`src/rtl/pr_chk_sat_cnt.sv`:
```
// Saturating up-counter with synchronous clear (clear wins over increment).
// Used for the run, miss and error counters of the stream checker.
module pr_chk_sat_cnt #(
    parameter int         W   = 4,
    parameter logic [W-1:0] MAX = {W{1'b1}}
) (
    input  logic         clk,
    input  logic         rst_n,
    input  logic         clr,
    input  logic         inc,
    output logic [W-1:0] count
);

    logic [W-1:0] count_r;

    // Counter state: clear, saturating increment, or hold.
    always_ff @(posedge clk or negedge rst_n) begin
        if (!rst_n) begin
            count_r <= {W{1'b0}};
        end else if (clr) begin
            count_r <= {W{1'b0}};
        end else if (inc && (count_r != MAX)) begin
            count_r <= count_r + {{(W-1){1'b0}}, 1'b1};
        end else begin
            count_r <= count_r;
        end
    end

    assign count = count_r;

endmodule

```
`config.mk`:
```
export PLATFORM = asap7
export DESIGN_NAME = pr_chk_sat_cnt
export DESIGN_NICKNAME = d
export VERILOG_FILES = /design/src/rtl/pr_chk_sat_cnt.sv
export SDC_FILE = /design/constraint.sdc
export NUM_CORES = 1
export LEC_CHECK = 0
export ABC_CLOCK_PERIOD_IN_PS = 150
export BUFFER_PORTS_ARGS = -buffer_cell BUFx2_ASAP7_75t_R
export CORE_AREA = 1.5 1.5 5.6 5.8
export CORNER = TC
export DETAILED_ROUTE_END_ITERATION = 12
export DIE_AREA = 0 0 7.1 7.3
export PLACE_DENSITY = 0.37
export SLEW_MARGIN = 5
export SYNTH_ARGS = -nofsm -noshare
export SYNTH_HDL_FRONTEND = slang
export SYNTH_SLANG_ARGS = --single-unit
```
`constraint.sdc`:
```
# times in ps, capacitances in fF
create_clock -name clk -period 150 [get_ports clk]
set_input_delay 45 -clock clk [delete_from_list [all_inputs] [get_ports clk]]
set_output_delay 45 -clock clk [all_outputs]
set_load 0.5 [all_outputs]
```
==> results.toml, run 1 <==
[setup_path]
r2r_end = "count[3]$_DFFE_PN0P_"
r2r_setup_slack_ps = -24
arrival_ps = 134
worstPathRequired_ps = 105
r2r_cells = 4
crit-reg2reg-launch = "count[0]$_DFFE_PN0P_"
startpoint_type = "flip-flop"
endpoint_kind = "output port"
crit_type = "reg -> out"
critPathMaxFanout = 2

[floorplan]
dieArea_um2 = 51.8
die_x_um = 7.10
rows = 15
die_height_um = 7.30
io_pins = 8
start_util = 0.191
core_area_um2 = 16.4

[timing]
timing_worst_slew_pin_value_ps = 41.8
relSlewSlack = 0.870
drv_slew = 0
finalSetupTns_ps = -178
fmax_mhz = 5600
final_hold_viol_count = 0
hold_slack_ps = 2.91
finalSetupViolCount = 8
period_needed_ps = 179
fin_crit_sh = 1.19
rsz0062_at_grt = "true"
clock_skew_ps = 1.33
setup_ws_ps = -28.6

[global_route]
grt_max_degree = 5
use_m2 = 0.0372
track_usage = 0.0207
use_m3 = 0.0366
groute.layer.m4.usage = 0.0178
grt_pass1_wl_um = 128
grt.busiest_layer = "M2"
grt_pass1_vias = 322
grt_overflow_total = 0

[detailed_routing]
drt_wl_total_um = 78
post-route-drc-count = 0
ant_nets = 0
wire_per_inst_um = 1.07
drt-pass1-iter-count = 2
vias_per_cell = 4.03
drt_first_iter_violations = 3
vias = 294

[placement]
place_ws_ps = -7.79
place_congestion = 0.458
hpwlAfterDp_um = 59.8
portBuffers = 7

[clock_tree]
clk_latency_ps = 34
cts_tree = "done"
clk_path_buf_depth = 2
cts_made_buffers = 3
clk_pin_slew_ps = 10
cts.sinks = 4
htreeDepth = 1
clockRootBuffer = "BUFx2"

[synth]
ys_types = 13
netlist_instances = 21
synth-seq-area-share = 0.484
postSynthAreaPerCell_um2 = 0.149
ys_ff_latch = 4
yosys_warnings = 1
syn-cell-area_um2 = 3.14

[pwr]
peakVddDrop_mv = 2.16
power_density_nw_per_um2 = 12100
p_leak_nw = 4.57

[finish]
drive_gt1_frac = 0.605
syn2layout_area_growth_pct = 86.0
diodes = 0
fin_nets = 49
largest_register_ff_count = 4

[job]
drv_cap = 0

[run_status]
status = "complete, but fails checks"
violations = "negative setup slack"

[hold_path]
min_path_type = "in -> async"
-- cells by family after synthesis --
logic type	after synthesis	share of synthesized area
other	1	0.0140
AO/OA/AOI/OAI	6	0.265
AND/OR/NAND/NOR	4	0.126
flip-flops	4	0.484
buffers and inverters	6	0.112
-- worst max-delay path, cell delays in order (launching register included) --
cell and delay (ps):
DFFASRHQNx1 70, INVx4 13, BUFx6f 16
-- power by group --
group	total (mW)	switching (mW)	internal, mW
clock	0.0322	0.0122	0.0201
combinational	0.0162	0.00745	0.00880
sequential	0.0223	0.00126	0.0211
total	0.0708	0.0209	0.0499
-- through the flow --
step / std cells / utilization / total power [mW] / area (um^2)
after global routing: 73 / 0.356 / 0.0736 / 5.83
after global placement: 64 / 0.300 / 0.0346 / 4.91
after CTS: 72 / 0.343 / 0.0705 / 5.63
after detailed placement: 64 / 0.300 / 0.0347 / 4.91
after floorplan: 24 / - / 0.0282 / 3.27
final: 73 / 0.356 / 0.0708 / 5.83
-- area by class of cell --
cell class / instances / area, um^2
fillers: 100 / 10.6
flip-flops and latches: 4 / 1.52
repair buffers: 16 / 1.41
multi-input cells: 10 / 1.28
well taps: 30 / 0.875
inverters: 6 / 0.350
clock buffers: 3 / 0.219
tie cells: 4 / 0.175
-- synth_stat cells --
library cell | instances | area [um^2]
AND5x1 | 1 | 0.117
OA211x2 | 1 | 0.117
TIEHIx1 | 1 | 0.0437
AO21x1 | 1 | 0.0875
OR3x1 | 1 | 0.0875
INVx1 | 2 | 0.0875
INVx4 | 1 | 0.0875
AOI211x1 | 3 | 0.525
OA21x2 | 1 | 0.102
AND4x1 | 1 | 0.102
DFFASRHQNx1 | 4 | 1.52
INVx2 | 3 | 0.175
NOR2x1 | 1 | 0.0875
-- routing by layer --
metal | part of all wire | routed length, um
M2 | 0.37 | 29
M3 | 0.49 | 38
M4 | 0.10 | 8
M5 | 0.026 | 2
M6 | 0 | 0
M7 | 0 | 0
-- cell usage in the layout, fill, tap and decap left out, drive strengths merged --
cell and count:
AND4 1, NOR2 1, DFFASRHQN 4, INV 6, AND5 1, OR3 1
BUF 19, AO21 1, AOI211 3, OA21 1, OA211 1, TIEHI 4
-- worst max path at each step --
stage	from	end	slack, ps	cells past startpoint
final	count[0]$_DFFE_PN0P_	count[0]	-29	2
after global routing	count[0]$_DFFE_PN0P_	count[0]	-31	2
after CTS	count[0]$_DFFE_PN0P_	count[0]	-29	2
after detailed placement	count[2]$_DFFE_PN0P_	count[0]$_DFFE_PN0P_	-8	3
after global placement	count[0]$_DFFE_PN0P_	count[3]$_DFFE_PN0P_	-8	3
after floorplan	count[0]$_DFFE_PN0P_	count[3]$_DFFE_PN0P_	-9	3
-- what timing repair did --
action | 4_1_cts | 5_1_grt
setup buffers | 5 | 1
hold buffers | 0 | 0
gates resized for setup | 4 | 2
pin swaps | 1 | 2
setup endpoints to repair | 8 | 8
Note: power is estimated with default switching activity, not from simulation.
==> run 2, diff against run 1 <==
--- a/config.mk
+++ b/config.mk
@@ -5,13 +5,14 @@
 export SDC_FILE = /design/constraint.sdc
 export NUM_CORES = 1
 export LEC_CHECK = 0
-export ABC_CLOCK_PERIOD_IN_PS = 150
+export ABC_CLOCK_PERIOD_IN_PS = 210
 export BUFFER_PORTS_ARGS = -buffer_cell BUFx2_ASAP7_75t_R
 export CORE_AREA = 1.5 1.5 5.6 5.8
 export CORNER = TC
+export CTS_CLUSTER_SIZE = 24
 export DETAILED_ROUTE_END_ITERATION = 12
 export DIE_AREA = 0 0 7.1 7.3
-export PLACE_DENSITY = 0.37
+export PLACE_DENSITY = 0.36
 export SLEW_MARGIN = 5
 export SYNTH_ARGS = -nofsm -noshare
 export SYNTH_HDL_FRONTEND = slang
==> constraint.sdc (replaced) <==
# times in ps, capacitances in fF
create_clock -name clk -period 210 [get_ports clk]
set_input_delay 63 -clock clk [delete_from_list [all_inputs] [get_ports clk]]
set_output_delay 63 -clock clk [all_outputs]
set_load 0.5 [all_outputs]
==> run 2 against run 1 <==
Net effect: the flow now finishes without violations; non-clock buffer count down 8; critical path depth unchanged; register-to-register slack better by 61 ps; via count down 21%; clock skew down 0.26 ps; first-iteration DRC count up 100%; combinational power down 52%; total power down 34%; die area unchanged.
==> results.toml, run 2 (synthesized netlist as in run 1, its figures left out) <==
[run_status]
status = "completed"

[floorplan]
core_area_um2 = 16.4
rows = 15
start_util = 0.191
dieArea_um2 = 51.8
die_x_um = 7.10
die_height_um = 7.30
io_pins = 8

[setup_path]
startpoint = "count[2]$_DFFE_PN0P_"
path_cells = "INVx2 > BUFx2"
path_buf_inv = 2
endpoint_kind = "output port"
crit_type = "reg -> out"
arrival_ps = 141
crit_family = "flip-flops"
path_depth = 2
crit_path_end = "count[2]"
crit-reg2reg-launch = "count[0]$_DFFE_PN0P_"
worstPathRequired_ps = 147
r2r_setup_slack_ps = 37
r2r_cells = 3
startpoint_type = "flip-flop"
cpMaxStageDelayCell = "DFFASRHQNx1"
cpPeakStageDelay_ps = 70
r2r_end = "count[1]$_DFFE_PN0P_"
critPathMaxFanout = 3

[finish]
seq_area_um2 = 1.52
fillers = 101
layout_common_cells = "BUFx2, DFFASRHQNx1, TIEHIx1"
fin_nets = 41
syn2layout_area_growth_pct = 58.1
stdcell_count = 65
design_area_um2 = 4.96
drive_gt1_frac = 0.486
final_common_cell = "BUFx2"
multiInputGateArea_um2 = 1.22
largest_register_ff_count = 4
diodes = 0

[timing]
relSlewSlack = 0.866
fin_crit_sh = 0.970
drv_slew = 0
clock_skew_ps = 1.07
timing_worst_slew_pin_value_ps = 42.8
finalSetupViolCount = 0
final_hold_viol_count = 0
period_needed_ps = 204
rsz0062_at_grt = "false"
setup_ws_ps = 6.26
fmax_mhz = 4910
finalSetupTns_ps = 0

[detailed_routing]
drt_first_iter_violations = 6
drt_wl_total_um = 66
vias_per_cell = 3.57
post-route-drc-count = 0
ant_nets = 0
vias = 232
wire_per_inst_um = 1.02
drt-pass1-iter-count = 2

[hold_path]
min_path_type = "in -> async"

[pwr]
power_density_nw_per_um2 = 9350
p_leak_nw = 2.87
peakVddDrop_mv = 0.853

[global_route]
grt_pass1_wl_um = 119
grt_max_degree = 6
grt_overflow_total = 0
track_usage = 0.0195
grt_pass1_vias = 251

[placement]
placed_area_um2 = 4.65
placedCellCount = 61
place_congestion = 0.457
hpwlAfterDp_um = 57.9
place_ws_ps = 35.2
portBuffers = 7

[clock_tree]
cts_made_buffers = 3
cts_tree = "done"
clk_latency_ps = 34
clk_pin_slew_ps = 9
clk_path_buf_depth = 2
cts.sinks = 4
htreeDepth = 1
clockRootBuffer = "BUFx2"

[job]
drv_cap = 0
[run 2: changes by cell type in the layout (fill, tap and decap cells not counted)]
cell,before,now
BUFx2,6,10
NOR2x1,0,1
BUFx3,12,1
BUFx6f,1,0
NOR2x2,1,0
[run 2: worst reg2reg max path, stage by stage (launching register included)]
cell and delay, ps:
DFFASRHQNx1 70, BUFx3 30, OR3x1 33, OA211x2 34
[run 2: layer usage]
metal,vias to the layer above,GRT usage,wire length [um]
M2,118,0.0394,28
M7,-,0,0
M5,0,0.0161,3
M1,96,-,-
M3,11,0.0309,27
M4,7,0.0114,5
M6,0,0,0
[run 2: worst min path at each step]
stage,from,end,slack (ps)
after CTS,rst_n,count[1]$_DFFE_PN0P_,21
after floorplan,rst_n,count[0]$_DFFE_PN0P_,42
after global routing,rst_n,count[1]$_DFFE_PN0P_,21
after global placement,rst_n,count[2]$_DFFE_PN0P_,58
final,rst_n,count[1]$_DFFE_PN0P_,21
after detailed placement,rst_n,count[3]$_DFFE_PN0P_,58
[run 2: cell type report]
cell class                      instances  area share
Sequential cell                         4       0.306
Multi-Input combinational cell         10       0.247
Tap cell                               30       0.176
Timing Repair Buffer                    8       0.121
Inverter                                6      0.0706
Clock buffer                            3      0.0441
Tie cell                                4      0.0353
[run 2: what timing repair did]
action                     4_1_cts  5_1_grt
resized for setup                0        0
setup endpoints to repair        1        0
hold endpoints to repair         0        0
setup buffers                    1        0
hold buffers                     0        0
[run 2: per-stage QoR]
step                utilization  hold WS [ps]  total power, mW
detailed placement        0.284          58.0           0.0235
CTS                       0.302          20.9           0.0467
floorplan                     -          41.8           0.0202
global placement          0.284          57.8           0.0235
finish                    0.302          21.1           0.0464
global route              0.302          20.9           0.0482
[run 2: power breakdown]
group	switching (mW)	total, mW	internal, mW
logic	0.00438	0.00783	0.00345
clock network	0.00820	0.0225	0.0143
registers	0.000973	0.0160	0.0150
total	0.0136	0.0464	0.0328
==> run 3, diff against run 2 <==
--- a/config.mk
+++ b/config.mk
@@ -5,6 +5,7 @@
 export SDC_FILE = /design/constraint.sdc
 export NUM_CORES = 1
 export LEC_CHECK = 0
+export ABC_AREA = 1
 export ABC_CLOCK_PERIOD_IN_PS = 210
 export BUFFER_PORTS_ARGS = -buffer_cell BUFx2_ASAP7_75t_R
 export CORE_AREA = 1.5 1.5 5.6 5.8
@@ -12,7 +13,7 @@
 export CTS_CLUSTER_SIZE = 24
 export DETAILED_ROUTE_END_ITERATION = 12
 export DIE_AREA = 0 0 7.1 7.3
-export PLACE_DENSITY = 0.36
+export PLACE_DENSITY = 0.41
 export SLEW_MARGIN = 5
 export SYNTH_ARGS = -nofsm -noshare
 export SYNTH_HDL_FRONTEND = slang
==> run 3 against run 2 <==
Net effect: sequential power rose by 24%; area after synthesis rose by 23%; clock power rose by 3%; hold slack got worse by 0.27 ps; synthesized cell count rose by 38%; final cell count rose by 17%; via count rose by 14%; critical path type unchanged.
==> results.toml, run 3 <==
[setup_path]
endpoint_kind = "output port"
startpoint_type = "flip-flop"
critPathMaxFanout = 3
worstPathRequired_ps = 147
path_buf_inv = 2
crit_family = "flip-flops"
cpPeakStageDelay_ps = 72
cpMaxStageDelayCell = "DFFASRHQNx1"
path_cells = "INVx1 > BUFx2"
arrival_ps = 141
crit_type = "reg -> out"

[timing]
finalSetupViolCount = 0
hold_slack_ps = 20.8
finalSetupTns_ps = 0
rsz0062_at_grt = "false"
fin_crit_sh = 0.970
drv_slew = 0
fmax_mhz = 4910
timing_worst_slew_pin_value_ps = 46.4
clock_skew_ps = 1.42
period_needed_ps = 204
relSlewSlack = 0.855
final_hold_viol_count = 0

[detailed_routing]
drt_first_iter_violations = 2
drt-pass1-iter-count = 2
vias_per_cell = 3.47
ant_nets = 0
drt_wl_total_um = 67
wl_m4_um = 3
wire_per_inst_um = 0.882
wirelength_m2_um = 28
m3_wirelength_um = 30
vias = 264
post-route-drc-count = 0

[finish]
layout_common_cells = "BUFx2, INVx1"
diodes = 0
fin_nets = 52
fin_util = 0.363
drive_gt1_frac = 0.457
largest_register_ff_count = 4
final_common_cell = "BUFx2"
syn2layout_area_growth_pct = 54.0

[placement]
hpwlAfterDp_um = 61.9
place_congestion = 0.457
portBuffers = 7

[pwr]
p_leak_nw = 3.64
power_mw = 0.0630
power_density_nw_per_um2 = 10600
peakVddDrop_mv = 2.09

[synth]
ys_types = 14
yosys.area.top_type = "DFFASRHQNx1"
yosys-top-cells-count = "INVx1, DFFASRHQNx1, OAI21x1"
ys_ff_latch = 4
synth_top_cell_area_share = 0.392
postSynthAreaPerCell_um2 = 0.133
synth_area_leaders = "DFFASRHQNx1, OAI21x1, XOR2x2"
synth_most_common_cell = "INVx1"
synth_flop_cell = "DFFASRHQNx1"
yosys_warnings = 1
syn-cell-area_um2 = 3.86
synth-seq-area-share = 0.392
async_flop_share = 1.00
netlist_instances = 29

[clock_tree]
cts-resized-gates = 0
clk_pin_slew_ps = 10
cts_made_buffers = 3
clockRootBuffer = "BUFx2"
hold_buffers = 0
clk_latency_ps = 34
cts.sinks = 4
clk_path_buf_depth = 2
cts_setup_buffers = 0
cts_tree = "done"
htreeDepth = 1

[floorplan]
core_area_um2 = 16.4
dieArea_um2 = 51.8
die_x_um = 7.10
rows = 15
die_height_um = 7.30
start_util = 0.236
io_pins = 8

[global_route]
grt_pass1_wl_um = 121
grt_max_degree = 5
grt_overflow_total = 0
track_usage = 0.0201
grt_pass1_vias = 281

[job]
drv_cap = 0

[hold_path]
min_path_type = "in -> async"

[run_status]
status = "completed"
-- run 3: metal layers --
| layer | GRT usage | share of wire | up-vias |
|---|---|---|---|
| M5 | 0.0195 | 0.075 | 0 |
| M7 | 0 | 0 | - |
| M1 | - | - | 117 |
| M3 | 0.0359 | 0.45 | 10 |
| M2 | 0.0351 | 0.42 | 133 |
| M4 | 0.00973 | 0.045 | 4 |
| M6 | 0 | 0 | 0 |
-- run 3: through the flow --
step | cell area [um^2] | setup slack [ps] | instances
6_report | 5.95 | 6.21 | 76
5_1_grt | 5.95 | 0.637 | 76
4_1_cts | 5.86 | 2.14 | 75
3_5_place_dp | 5.64 | 22.1 | 72
3_3_place_gp | 5.64 | 23.2 | 72
2_1_floorplan | 3.99 | 16.7 | 32
-- run 3: power breakdown --
part           leakage, nW  switching, mW  internal, mW  total, mW
clock network        0.205        0.00876        0.0143     0.0231
logic                 2.81        0.00996        0.0100     0.0200
registers            0.620        0.00227        0.0176     0.0199
-- run 3: cell families after synthesis --
| logic type | synth area share |
|---|---|
| other cells | 0.0113 |
| compound gates | 0.177 |
| buf+inv | 0.0830 |
| flops | 0.392 |
| xor+xnor | 0.0830 |
| simple gates | 0.253 |
-- run 3: cell type report --
type,count,area [um^2]
timing repair buffer,11,0.860
tap,30,0.875
clock buffer,3,0.219
fill,102,10.5
tie,4,0.175
inverter,7,0.321
sequential,4,1.52
multi-input combinational,17,1.98
-- run 3: worst paths after layout --
path                                 startpoint                    to  slack [ps]  cells after the start
setup / recovery           count[0]$_DFFE_PN0P_              count[0]           6                      2
hold / removal                            rst_n  count[0]$_DFFE_PN0P_          21                      1
setup reg to reg           count[2]$_DFFE_PN0P_  count[2]$_DFFE_PN0P_          22                      6
hold reg to reg            count[3]$_DFFE_PN0P_  count[3]$_DFFE_PN0P_          80                      2
max in group asynchronous                 rst_n  count[3]$_DFFE_PN0P_         174                      1
min in group clk                            clr  count[0]$_DFFE_PN0P_          61                      3
-- run 3: worst register-to-register path, stage delays in order (launching register included) --
cell and delay, ps:
DFFASRHQNx1 64, BUFx3 26, NOR2x1 11, AOI21x1 21, INVx1 22, OAI21x1 13
NOR2x1 13
